**src/rtl/mealy_seq_detector_if.sv**
```systemverilog
// rtl/mealy_seq_detector_if.sv - serial-bit, pattern-load and status bundle for mealy_seq_detector
interface mealy_seq_detector_if #(
  parameter int PAT_W = 4,
  parameter int CNT_W = 8
);
  localparam int ST_W = $clog2(PAT_W) + 1;

  logic             en;
  logic             a_in;
  logic             pat_load;
  logic [PAT_W-1:0] pat_in;
  logic [1:0]       b_out;
  logic [ST_W-1:0]  st;
  logic [CNT_W-1:0] match_cnt;

  modport master (
    output en, a_in, pat_load, pat_in,
    input  b_out, st, match_cnt
  );

  modport slave (
    input  en, a_in, pat_load, pat_in,
    output b_out, st, match_cnt
  );
endinterface

```
**src/rtl/mealy_seq_detector.sv**
```systemverilog
// rtl/mealy_seq_detector.sv - Mealy serial pattern detector with loadable pattern
// Optional saturating match counter enabled by macro MEALY_DET_CNT_EN.
module mealy_seq_detector #(
  parameter int PAT_W   = 4,
  parameter int CNT_W   = 8,
  parameter int OVERLAP = 1
) (
  input  logic                 clk,
  input  logic                 reset,
  mealy_seq_detector_if.slave  io
);
  localparam int ST_W = $clog2(PAT_W) + 1;
  localparam logic [ST_W-1:0] ST_FULL = ST_W'(PAT_W - 1);

  function automatic logic [PAT_W-1:0] alt_pattern();
    logic [PAT_W-1:0] p;
    for (int i = 0; i < PAT_W; i++) begin
      p[i] = (((PAT_W - 1 - i) % 2) == 0);
    end
    return p;
  endfunction

  localparam logic [PAT_W-1:0] PAT_RST = alt_pattern();

  logic [PAT_W-1:0] pattern_q, pattern_d;
  logic [PAT_W-2:0] hist_q, hist_d;
  logic [ST_W-1:0]  st_q, st_d;
  logic             b1_q;
  logic             match;
  logic [PAT_W-1:0] shifted;

  assign shifted = {hist_q, io.a_in};

  always_ff @(posedge clk) begin
    if (reset) begin
      pattern_q <= PAT_RST;
      hist_q    <= '0;
      st_q      <= '0;
      b1_q      <= 1'b0;
    end else begin
      pattern_q <= pattern_d;
      hist_q    <= hist_d;
      st_q      <= st_d;
      b1_q      <= match;
    end
  end

  // pat_load wins over en; a_in is dropped on a load cycle
  always_comb begin
    pattern_d = pattern_q;
    hist_d    = hist_q;
    st_d      = st_q;
    if (io.pat_load) begin
      pattern_d = io.pat_in;
      st_d      = '0;
    end else if (io.en) begin
      hist_d = shifted[PAT_W-2:0];
      if (match) begin
        st_d = (OVERLAP != 0) ? ST_FULL : '0;
      end else if (st_q != ST_FULL) begin
        st_d = st_q + ST_W'(1);
      end
    end
  end

  always_comb begin
    match = 1'b0;
    if (!reset && io.en && !io.pat_load && (st_q == ST_FULL) && (shifted == pattern_q)) begin
      match = 1'b1;
    end
  end

  assign io.b_out = {b1_q, match};
  assign io.st    = st_q;

`ifdef MEALY_DET_CNT_EN
  logic [CNT_W-1:0] cnt_q, cnt_d;

  always_comb begin
    cnt_d = cnt_q;
    if (io.pat_load) begin
      cnt_d = '0;
    end else if (match && (cnt_q != {CNT_W{1'b1}})) begin
      cnt_d = cnt_q + CNT_W'(1);
    end
  end

  always_ff @(posedge clk) begin
    if (reset) begin
      cnt_q <= '0;
    end else begin
      cnt_q <= cnt_d;
    end
  end

  assign io.match_cnt = cnt_q;
`else
  assign io.match_cnt = '0;
`endif
endmodule

```
**src/flat_wrapper.sv**
```systemverilog
// flat-port wrapper written by rule: the top's interface ports become plain ports
module mealy_seq_detector_flat 
#(
  parameter int PAT_W   = 4,
  parameter int CNT_W   = 8,
  parameter int OVERLAP = 1
)
  (clk, reset, io_en, io_a_in, io_pat_load, io_pat_in, io_b_out, io_st, io_match_cnt);
  mealy_seq_detector_if #(.PAT_W(PAT_W), .CNT_W(CNT_W)) io_i ();
  input  logic clk;
  input  logic reset;
  input wire logic [$bits(io_i.en)-1:0] io_en;
  input wire logic [$bits(io_i.a_in)-1:0] io_a_in;
  input wire logic [$bits(io_i.pat_load)-1:0] io_pat_load;
  input wire logic [$bits(io_i.pat_in)-1:0] io_pat_in;
  output wire logic [$bits(io_i.b_out)-1:0] io_b_out;
  output wire logic [$bits(io_i.st)-1:0] io_st;
  output wire logic [$bits(io_i.match_cnt)-1:0] io_match_cnt;
  assign io_i.en = io_en;
  assign io_i.a_in = io_a_in;
  assign io_i.pat_load = io_pat_load;
  assign io_i.pat_in = io_pat_in;
  assign io_b_out = io_i.b_out;
  assign io_st = io_i.st;
  assign io_match_cnt = io_i.match_cnt;
  mealy_seq_detector #(.PAT_W(PAT_W), .CNT_W(CNT_W), .OVERLAP(OVERLAP)) u_core (.clk(clk), .reset(reset), .io(io_i));
endmodule
```
**config.mk**
```make
export PLATFORM = ihp-sg13g2
export DESIGN_NAME = mealy_seq_detector_flat
export DESIGN_NICKNAME = d
export VERILOG_FILES = /design/src/rtl/mealy_seq_detector_if.sv /design/src/rtl/mealy_seq_detector.sv /design/src/flat_wrapper.sv
export SDC_FILE = /design/constraint.sdc
export NUM_CORES = 1
export LEC_CHECK = 0
export BUFFER_PORTS_ARGS = -buffer_cell sg13g2_buf_2
export CAP_MARGIN = 20
export CORE_AREA = 24 24 87 90
export DETAILED_ROUTE_END_ITERATION = 12
export DIE_AREA = 0 0 111 114
export GPL_TIMING_DRIVEN = 0
export HOLD_SLACK_MARGIN = 0.1
export PLACE_DENSITY = 0.44
export SETUP_SLACK_MARGIN = 0.3
export SLEW_MARGIN = 10
export SYNTH_ARGS = -nofsm -noshare
export SYNTH_HDL_FRONTEND = slang
export SYNTH_SLANG_ARGS = --single-unit
```
**constraint.sdc**
```tcl
create_clock -name clk -period 1.4 [get_ports clk]
set_input_delay 0.28 -clock clk [delete_from_list [all_inputs] [get_ports clk]]
set_output_delay 0.28 -clock clk [all_outputs]
set_load 0.03 [all_outputs]
```
# After elaboration in Yosys (flattened, before gate mapping)
# Index checks and enable logic that the tools add are counted.
# totals
register_bits	11
out_inout_bits	13
# op_classes
eq_ne	3
mux	3
reduce_logical	10
bitwise_logic	1
add_sub_neg	1
# ops
cell	n
3-bit two-way mux	2
4-bit == test	1
1-bit logical AND	4
2-bit AND reduction	2
3-bit by 1-bit adder with 3-bit output, second input constant	1
3-bit by 2-bit == test with 1-bit output, second input constant	1
3-bit by 2-bit inequality test with 1-bit output, second input constant	1
1-bit zero test	2
2-bit nonzero test	1
2-bit OR reduction	1
1-bit two-way mux	1
1-bit NOT	1

# Depth between registers and ports, before layout
# Gate-level depths: netlist (run 1).
# depth
depth_word	8
ltp_mapped	4
ltp_nobuf	3

# Least setup slack after synthesis (run 1)
# OpenSTA, ideal clock, no wires.
# synth_timing
kind	input port to output port
startpoint	input port io_a_in
endpoint	output port io_b_out[0]
arrival_ps	803
path_buffers	1
slack_ps	317
required_ps	1120
stages	4
path_cell_list	xnor2_1 nand4_1 nor4_1 buf_1
# synth_between
elab_chain_cells	3
# synth_lines
item	line_no	rtl
from (decl)	flat_wrapper.sv:13	input wire logic [$bits(io_i.a_in)-1:0] io_a_in;
4-bit == test	mealy_seq_detector.sv:68	if (!reset && io.en && !io.pat_load && (st_q == ST_FULL) && (shifted == pattern_q)) begin
1-bit logical AND	mealy_seq_detector.sv:68	
1-bit two-way mux	mealy_seq_detector.sv:68	
to (decl)	flat_wrapper.sv:16	output wire logic [$bits(io_i.b_out)-1:0] io_b_out;
# No other way between the ends.

# Worst setup path after layout (run 1)
# layout_timing
startpoint	register u_core.hist_q[2]
endpoint	output port io_b_out[0]
# layout_between
elab_chain_cells	3
# layout_lines
item	line_no	rtl
from (decl)	mealy_seq_detector.sv:26	logic [PAT_W-2:0] hist_q, hist_d;
from (signal assigned)	mealy_seq_detector.sv:42	hist_q <= hist_d;
4-bit == test	mealy_seq_detector.sv:68	
1-bit logical AND	mealy_seq_detector.sv:68	
1-bit two-way mux	mealy_seq_detector.sv:68	
# No other way between the ends.

==> results of run 1 <==
==> Yosys cell counts <==
cell type and n:
a21oi_1 4, nand2_1 3, dfrbpq_1 11, mux2_2 2, nand2b_1 3, and2_1 1
nand3_1 1, tielo 1, nor4_1 2, tiehi 1, xnor2_1 4, nor2_1 2
buf_1 10, or2_1 3, mux2_1 3, inv_1 2, nor3_1 3, nor2b_1 3
nand4_1 1
==> what timing repair did <==
action	in CTS	in global routing
cloned	0	0
gates resized for setup	6	4
setup buffers	2	1
hold buffers	0	0
setup endpoints to repair	1	1
pin swaps	2	2
==> critical path, cell delays in order, from the launching register on <==
cell	delay (ps)
dfrbpq_2	210
xnor2_1	90
nand4_1	190
nor4_2	120
buf_2	110
buf_8	80
==> state kept, by name, indices dropped and copies added, names as in the netlist <==
signal,flops
u_core.hist_q,3
u_core.b1_q,1
u_core.pattern_q,4
u_core.io.st,3
==> per-layer routing <==
layer   vias to the layer above  global-route usage [%]  part of all wire [%]
Metal5                        -                       0                     0
Metal2                      150                    5.51                    55
Metal4                        0                       0                  0.38
Metal3                        2                    3.27                    44
Metal1                      250                       -                     -
==> through the flow <==
| stage | cell area [sq um] | power, uW | std cells | hold slack [ps] | util, % |
|---|---|---|---|---|---|
| floorplan | 1140 | 481 | 77 | 283 | - |
| global placement | 1260 | 497 | 90 | 294 | 33.2 |
| detailed placement | 1260 | 497 | 90 | 299 | 33.2 |
| CTS | 1330 | 610 | 96 | 273 | 35.0 |
| global route | 1360 | 632 | 97 | 265 | 35.6 |
| finish | 1360 | 607 | 97 | 279 | 35.6 |
==> path summary, 6_finish.rpt <==
check / depth (start not counted) / from / slack, ps / end
worst max-delay path: 5 / u_core.hist_q[2] / 170 / io_b_out[0]
worst min-delay path: 3 / io_pat_in[2] / 280 / u_core.pattern_q[2]
worst max register to register: 4 / u_core.hist_q[2] / 550 / u_core.b1_q
worst min register to register: 1 / u_core.io.st[2] / 320 / u_core.b1_q
==> power groups by stage <==
stage                     Clock [uW]  Sequential [uW]  Combinational [uW]
after floorplan                    0              440                40.3
after global placement             0              440                56.9
after detailed placement           0              440                57.1
after CTS                        118              433                58.8
after global routing             131              434                66.7
final                            112              434                60.6
==> kinds of logic (layout without fill, tap and decap cells) <==
group                     count (synthesis)  count (layout)  synth area share (%)
and+or+nand+nor                          22              22                  19.2
buffers and inverters                    12              32                  8.17
DFF                                      11              11                  52.8
muxes                                     5               5                  9.24
AOI/OAI and AO/OA                         4               4                  3.55
xor gates and xnor gates                  4               4                  5.68
other                                     2              19                  1.42
==> layout make-up <==
| type | count | area [sq um] | share of cell area [%] |
|---|---|---|---|
| flip-flops and latches | 11 | 550 | 40.6 |
| multi-input cells | 35 | 396 | 29.2 |
| repair buffers | 16 | 154 | 11.4 |
| tie cells | 19 | 138 | 10.2 |
| plain buffers | 10 | 74.4 | 5.49 |
| clock buffers | 3 | 27.2 | 2.01 |
| inverters | 2 | 10.9 | 0.803 |
| clock inverters | 1 | 5.44 | 0.402 |
==> impl_metrics.env, run 1 <==
export IMPL_cts_clk_slew_worst_paths_ps=70
export IMPL_pwr_share_seq_pct=71.6
export IMPL_drc=0
export IMPL_detail_route_vias_per_cell=4.14
export IMPL_postSynthCellCount=60
export IMPL_syn2layout_area_growth_pct=32.7
export IMPL_chipHeight_um=114
export IMPL_wl_metal4_um=7
export IMPL_p_int_uw=502
export IMPL_drive_gt1_share_pct=26.8
export IMPL_critPathMaxFanout=2
export IMPL_hold_path_class="input port to register"
export IMPL_diodes=0
export IMPL_p_per_area_nw_per_um2=448
export IMPL_dieArea_sq_um=12700
export IMPL_slew_viol_final=0
export IMPL_clock_sinks=11
export IMPL_n_fill_cell=266
export IMPL_firstDrtPassIters=2
export IMPL_numCtsBuffers=3
export IMPL_peakVddDrop_uv=1030
export IMPL_wl_metal3_um=814
export IMPL_gp_congestion=0.481
export IMPL_cp_start_kind="register"
export IMPL_ys_seq_area_share_pct=52.8
export IMPL_layout_commonest_cell="buf_2"
export IMPL_grt_pass1_vias=401
export IMPL_setup_viol=0
export IMPL_period_share_pct=87.9
export IMPL_wl_mm=1.84
export IMPL_synth_top_cells_by_area="dfrbpq_1 53%, buf_1 7.1%, xnor2_1 5.7%"
export IMPL_coreArea_sq_um=3800
export IMPL_tns_ps=0
export IMPL_grt_max_degree=9
export IMPL_ios=22
export IMPL_dpl_hpwl_mm=1.53
export IMPL_period_minus_slack_ps=1230
export IMPL_layout_nets=107
export IMPL_outcome="complete, no violations"
export IMPL_wl_per_cell_um=18.9
export IMPL_finClkSkew_ps=0.473
export IMPL_io_buffers=13
export IMPL_hold_viol_final=0
export IMPL_drv_cap=0
export IMPL_antenna_found_initial=0
export IMPL_die_width_um=111
export IMPL_taps=0
export IMPL_clockPowerShare_pct=18.4
export IMPL_finalWorstSetupSlack_ps=169
export IMPL_p_sw_uw=105
export IMPL_slew_limit_headroom_pct=93.6
export IMPL_netlist_area_leader_share_pct=52.8
export IMPL_initial_core_util_pct=26.9
export IMPL_drtAntennaViolNets=0
export IMPL_combPwrFrac_pct=10.0
export IMPL_grt_pass1_wl_mm=2.58
export IMPL_rsz0062_at_grt="yes"
export IMPL_synth_cell_type_count=19
export IMPL_p_leak_uw=0.155
export IMPL_pre_cts_ws_ps=154
export IMPL_insertion_delay_ps=160
export IMPL_drv_fanout=0
export IMPL_vias=402
export IMPL_rows=16
export IMPL_wl_metal2_mm=1.02
export IMPL_critPathRequiredTime_ps=1120
export IMPL_worst_ep_arrival_time_ps=950
export IMPL_grt_ovfl_total=0
export IMPL_clockBufferDepth=2
export IMPL_synth_largest_area_cell="dfrbpq_1"
export IMPL_fmax_mhz=813
export IMPL_grt_total_usage_pct=2.12
export IMPL_htreeDepth=1
export IMPL_end_kind="output pin"
export IMPL_mostFrequentLayoutCells="16 x buf_2, 12 x buf_1, 11 x tiehi"
export IMPL_ys_ff_latch=11
export IMPL_syn_avg_cell_area_sq_um=17.0
export IMPL_netSwitchingFraction_pct=17.3
export IMPL_yosys_warnings=1
export IMPL_crit_type="register to output pin"
export IMPL_ctsRootBufferMaster="buf_2"
export IMPL_cts_tree="done"
export IMPL_tightest_slew_ps=161
export IMPL_synth_area_sq_um=1020
export IMPL_drt_iter0_drc=25
Note: power is estimated with default switching activity, not from simulation.
==> inputs of run 2 (changes only) <==
--- a/config.mk
+++ b/config.mk
@@ -7,12 +7,16 @@
 export LEC_CHECK = 0
 export BUFFER_PORTS_ARGS = -buffer_cell sg13g2_buf_2
 export CAP_MARGIN = 20
+export CELL_PAD_IN_SITES_DETAIL_PLACEMENT = 0
+export CELL_PAD_IN_SITES_GLOBAL_PLACEMENT = 1
 export CORE_AREA = 24 24 87 90
 export DETAILED_ROUTE_END_ITERATION = 12
 export DIE_AREA = 0 0 111 114
 export GPL_TIMING_DRIVEN = 0
 export HOLD_SLACK_MARGIN = 0.1
-export PLACE_DENSITY = 0.44
+export MAX_ROUTING_LAYER = Metal4
+export PLACE_DENSITY = 0.54
+export RECOVER_POWER = 25
 export SETUP_SLACK_MARGIN = 0.3
 export SLEW_MARGIN = 10
 export SYNTH_ARGS = -nofsm -noshare
==> impl_metrics.env, run 2 (synthesis results as in run 1) <==
export IMPL_outcome="complete, no violations"
export IMPL_initial_core_util_pct=26.9
export IMPL_routed_top_layer="Metal3"
export IMPL_critPathMaxFanout=2
export IMPL_dieArea_sq_um=12700
export IMPL_slew_limit_headroom_pct=93.3
export IMPL_chipHeight_um=114
export IMPL_clock_sinks=11
export IMPL_wl_mm=1.93
export IMPL_taps=0
export IMPL_end_kind="register"
export IMPL_rows=16
export IMPL_cts_hold_buf=0
export IMPL_vias=429
export IMPL_firstDrtPassIters=2
export IMPL_fmax_mhz=776
export IMPL_p_total_uw=609
export IMPL_fin_hold_ws_ps=273
export IMPL_path_cells="xnor2_1 > nand4_1 > buf_1 > buf_1 > buf_1 > buf_1 > buf_1 > buf_1 > buf_1 > buf_1 > buf_1 > nor4_2"
export IMPL_setup_viol=0
export IMPL_coreArea_sq_um=3800
export IMPL_largest_reg_flops=4
export IMPL_ctsRootBufferMaster="buf_2"
export IMPL_wl_metal4_um=0
export IMPL_drv_cap=0
export IMPL_slew_viol_final=0
export IMPL_pwr_share_seq_pct=71.4
export IMPL_critPathMostFrequentCell="buf_1"
export IMPL_clockPowerShare_pct=18.1
export IMPL_drive_gt1_share_pct=24.8
export IMPL_period_share_pct=92.0
export IMPL_cts_clk_slew_worst_paths_ps=60
export IMPL_htreeDepth=1
export IMPL_layout_commonest_cell="buf_1"
export IMPL_die_width_um=111
export IMPL_rsz0062_at_grt="yes"
export IMPL_netSwitchingFraction_pct=17.1
export IMPL_combPwrFrac_pct=10.4
export IMPL_drv_fanout=0
export IMPL_p_int_uw=504
export IMPL_grt_ovfl_total=0
export IMPL_p_leak_uw=0.152
export IMPL_ios=22
export IMPL_hold_path_class="input port to register"
export IMPL_numCtsBuffers=3
export IMPL_cp_start_kind="register"
export IMPL_detail_route_vias_per_cell=3.94
export IMPL_top_register="u_core.pattern_q"
export IMPL_io_buffers=13
export IMPL_mostFrequentLayoutCells="25 x buf_1, 15 x buf_2, 11 x tiehi"
export IMPL_grt_pass1_wl_mm=2.95
export IMPL_finClkSkew_ps=1.95
export IMPL_critPathRequiredTime_ps=1440
export IMPL_antenna_found_initial=0
export IMPL_syn2layout_area_growth_pct=42.3
export IMPL_hold_viol_final=0
export IMPL_wl_per_cell_um=17.7
export IMPL_layout_nets=119
export IMPL_clockBufferDepth=2
export IMPL_grt_pass1_vias=459
export IMPL_gp_congestion=0.599
export IMPL_grt_total_usage_pct=3.18
export IMPL_wl_metal2_mm=1.09
export IMPL_peakVddDrop_uv=2520
export IMPL_drc=0
export IMPL_slowest_stage="dfrbpq_2"
export IMPL_dp_cells=90
export IMPL_tightest_slew_ps=167
export IMPL_drt_iter0_drc=42
export IMPL_insertion_delay_ps=170
export IMPL_p_per_area_nw_per_um2=419
export IMPL_p_sw_uw=104
export IMPL_wl_metal3_um=838
export IMPL_grt_max_degree=9
export IMPL_max_stage_delay_ps=200
export IMPL_dpl_hpwl_mm=1.53
export IMPL_period_minus_slack_ps=1290
export IMPL_fin_cells=109
export IMPL_worst_ep_arrival_time_ps=1320
export IMPL_diodes=0
export IMPL_cts_tree="done"
export IMPL_drtAntennaViolNets=0
export IMPL_crit_type="register to register"
==> run 2: cell count changes in the layout (fill, tap and decap cells not counted) <==
cell      before  now
dfrbpq_1       5    4
dfrbpq_2       6    7
buf_1         12   25
nor4_2         1    2
buf_2         16   15
nor4_1         1    0
==> run 2: power by group through the flow <==
stage | Clock, uW | Combinational (uW) | Sequential, uW
2_1_floorplan | 0 | 40.3 | 440
3_3_place_gp | 0 | 56.9 | 440
3_5_place_dp | 0 | 57.1 | 440
4_1_cts | 118 | 60.6 | 434
5_1_grt | 132 | 71.1 | 434
6_report | 110 | 63.5 | 435
==> run 2: layout make-up <==
type                    count  area [sq um]
plain buffers              10          74.4
clock buffers               3          27.2
inverters                   2          10.9
clock inverters             1          5.44
tie cells                  19           138
repair buffers             28           240
flip-flops and latches     11           552
multi-input cells          35           406
fillers                   248          2350
==> run 2: worst max-delay path: cells and delay by family, from the launching register on <==
| family | cells | cell delay, ps |
|---|---|---|
| and+or+nand+nor | 2 | 270 |
| buffers and inverters | 9 | 600 |
| DFF | 1 | 200 |
| xor gates and xnor gates | 1 | 90 |
==> run 2: per-stage QoR <==
| stage | setup slack, ps | utilization, % | setup TNS (ps) | instance area, sq um |
|---|---|---|---|---|
| floorplan | 317 | - | 0 | 1140 |
| CTS | 108 | 37.0 | 0 | 1410 |
| finish | 111 | 38.2 | 0 | 1450 |
| global route | -2.28 | 38.2 | -2.28 | 1450 |
| detailed placement | 121 | 33.2 | 0 | 1260 |
| global placement | 132 | 33.2 | 0 | 1260 |
==> run 2: worst paths after layout <==
check                                          from                   to  slack, ps  cells after the start
worst max-delay path            u_core.pattern_q[2]          u_core.b1_q        110                     12
worst max register to register  u_core.pattern_q[2]          u_core.b1_q        110                     12
worst min register to register  u_core.pattern_q[0]  u_core.pattern_q[0]        320                      2
worst min-delay path                   io_pat_in[2]  u_core.pattern_q[2]        270                      3
==> run 2: layer usage <==
layer	vias up	global-route usage, %
Metal1	275	-
Metal2	154	5.98
Metal3	0	3.47
Metal4	0	0
Metal5	-	-
==> run 2: what timing repair did <==
action                                  CTS  global route
setup buffers                            12             3
endpoints found under the setup margin    1             2
pin swaps                                 2             3
resized for setup                         8             4
==> inputs of run 3 (changes only) <==
--- a/config.mk
+++ b/config.mk
@@ -15,10 +15,9 @@
 export GPL_TIMING_DRIVEN = 0
 export HOLD_SLACK_MARGIN = 0.1
 export MAX_ROUTING_LAYER = Metal4
-export PLACE_DENSITY = 0.54
+export PLACE_DENSITY_LB_ADDON = 0.1
 export RECOVER_POWER = 25
 export SETUP_SLACK_MARGIN = 0.3
-export SLEW_MARGIN = 10
 export SYNTH_ARGS = -nofsm -noshare
 export SYNTH_HDL_FRONTEND = slang
 export SYNTH_SLANG_ARGS = --single-unit
==> impl_metrics.env, run 3 (synthesis results as in run 1) <==
export IMPL_wl_per_cell_um=18.7
export IMPL_chipHeight_um=114
export IMPL_p_sw_uw=104
export IMPL_io_buffers=13
export IMPL_netSwitchingFraction_pct=17.2
export IMPL_grt_pass1_vias=457
export IMPL_htreeDepth=1
export IMPL_ios=22
export IMPL_firstDrtPassIters=3
export IMPL_layout_nets=110
export IMPL_end_kind="output pin"
export IMPL_cts_hold_buf=0
export IMPL_reg2reg_from="u_core.pattern_q[2]"
export IMPL_top_register="u_core.pattern_q"
export IMPL_initial_core_util_pct=26.9
export IMPL_rrSetupSlack_ps=520
export IMPL_pwr_share_seq_pct=71.6
export IMPL_clockBufferDepth=2
export IMPL_clock_sinks=11
export IMPL_p_per_area_nw_per_um2=445
export IMPL_hold_viol_final=0
export IMPL_crit_type="register to output pin"
export IMPL_period_share_pct=91.1
export IMPL_tightest_slew_ps=153
export IMPL_rsz0062_at_grt="yes"
export IMPL_outcome="complete, no violations"
export IMPL_die_width_um=111
export IMPL_tns_ps=0
export IMPL_p_leak_uw=0.152
export IMPL_worst_ep_arrival_time_ps=1000
export IMPL_setup_viol=0
export IMPL_taps=0
export IMPL_min_from="io_pat_in[2]"
export IMPL_drtAntennaViolNets=0
export IMPL_critPathRequiredTime_ps=1120
export IMPL_cp_start_kind="register"
export IMPL_wl_mm=1.87
export IMPL_critPathMaxFanout=2
export IMPL_period_minus_slack_ps=1280
export IMPL_finClkSkew_ps=2.61
export IMPL_peakVddDrop_uv=2420
export IMPL_syn2layout_area_growth_pct=33.4
export IMPL_coreArea_sq_um=3800
export IMPL_drv_fanout=0
export IMPL_ff2ff_path_depth=5
export IMPL_multiInputGateArea_sq_um=385
export IMPL_rows=16
export IMPL_diodes=0
export IMPL_drive_gt1_share_pct=23.0
export IMPL_gp_congestion=0.597
export IMPL_p_int_uw=502
export IMPL_clockPowerShare_pct=18.3
export IMPL_fmax_mhz=784
export IMPL_slew_limit_headroom_pct=93.9
export IMPL_holdPathEnd="u_core.pattern_q[2]"
export IMPL_grt_max_degree=9
export IMPL_drv_cap=0
export IMPL_dieArea_sq_um=12700
export IMPL_fin_cells=100
export IMPL_cts_tree="done"
export IMPL_insertion_delay_ps=160
export IMPL_combPwrFrac_pct=10.1
export IMPL_vias=416
export IMPL_detail_route_vias_per_cell=4.16
export IMPL_cts_clk_slew_worst_paths_ps=70
export IMPL_largest_reg_flops=4
export IMPL_worstHoldPathCells=3
export IMPL_antenna_found_initial=0
export IMPL_slew_viol_final=0
export IMPL_grt_ovfl_total=0
export IMPL_grt_total_usage_pct=3.08
export IMPL_hold_path_class="input port to register"
export IMPL_dpl_hpwl_mm=1.52
export IMPL_numCtsBuffers=3
export IMPL_dp_cells=90
export IMPL_mostFrequentLayoutCells="17 x buf_1, 14 x buf_2, 11 x tiehi"
export IMPL_grt_pass1_wl_mm=2.83
export IMPL_seqCellArea_sq_um=550
export IMPL_drt_iter0_drc=28
export IMPL_n_fill_cell=276
export IMPL_reg2reg_to="u_core.b1_q"
export IMPL_layout_commonest_cell="buf_1"
export IMPL_ctsRootBufferMaster="buf_2"
export IMPL_drc=0
==> run 3: cell types whose count changed in the layout (fill, tap and decap cells not counted) <==
cell	previous run	this run
dfrbpq_2	7	6
nor4_2	2	0
dfrbpq_1	4	5
buf_1	25	17
nor4_1	0	2
buf_2	15	14
==> run 3: final cells by class <==
class / count / area share (%)
Timing Repair Buffer: 19 / 12.8
Sequential cell: 11 / 40.3
Clock buffer: 3 / 2.00
Tie cell: 19 / 10.1
Buffer: 10 / 5.33
Inverter: 2 / 0.799
Clock inverter: 1 / 0.399
Multi-Input combinational cell: 35 / 28.2
==> run 3: per-layer routing <==
| layer | share of wire, % | wire length [um] | vias up | track usage [%] |
|---|---|---|---|---|
| Metal1 | - | - | 256 | - |
| Metal2 | 54 | 1010 | 160 | 5.13 |
| Metal3 | 46 | 865 | 0 | 3.84 |
| Metal4 | 0 | 0 | 0 | 0 |
| Metal5 | 0 | 0 | - | - |
==> run 3: power groups by stage <==
stage,Combinational (uW),Clock [uW],Sequential (uW)
after detailed placement,57.2,0,440
final,61.0,111,434
after global routing,67.8,134,434
after CTS,58.9,118,434
after floorplan,40.3,0,440
after global placement,57.1,0,440
==> run 3: what timing repair did <==
item | CTS | global route
endpoints found under the setup margin | 1 | 1
resized for setup | 7 | 1
setup buffers | 3 | 3
pin swaps | 2 | 2
==> run 3: worst max-delay path by stage <==
| stage | startpoint | to | slack [ps] |
|---|---|---|---|
| floorplan | io_a_in | io_b_out[0] | 320 |
| global placement | io_a_in | io_b_out[0] | 130 |
| detailed placement | io_a_in | io_b_out[0] | 120 |
| CTS | u_core.pattern_q[3] | io_b_out[0] | 110 |
| global route | u_core.pattern_q[2] | io_b_out[0] | 4 |
| finish | u_core.pattern_q[2] | io_b_out[0] | 120 |
==> run 3: metrics by stage <==
stage	utilization [%]	hold WS (ps)	instance area [sq um]	setup slack, ps	total power [uW]
after floorplan	-	283	1140	317	481
after global placement	33.2	295	1260	128	497
after detailed placement	33.2	297	1260	123	497
after CTS	35.3	268	1340	110	610
after global routing	35.8	267	1360	3.68	636
final	35.8	274	1360	125	607
==> run 3: worst max-delay path, cell delays in order, from the launching register on <==
cell      delay [ps]
dfrbpq_2         200
xnor2_1           90
nand4_1          170
nor4_1           170
buf_1            120
buf_8             80
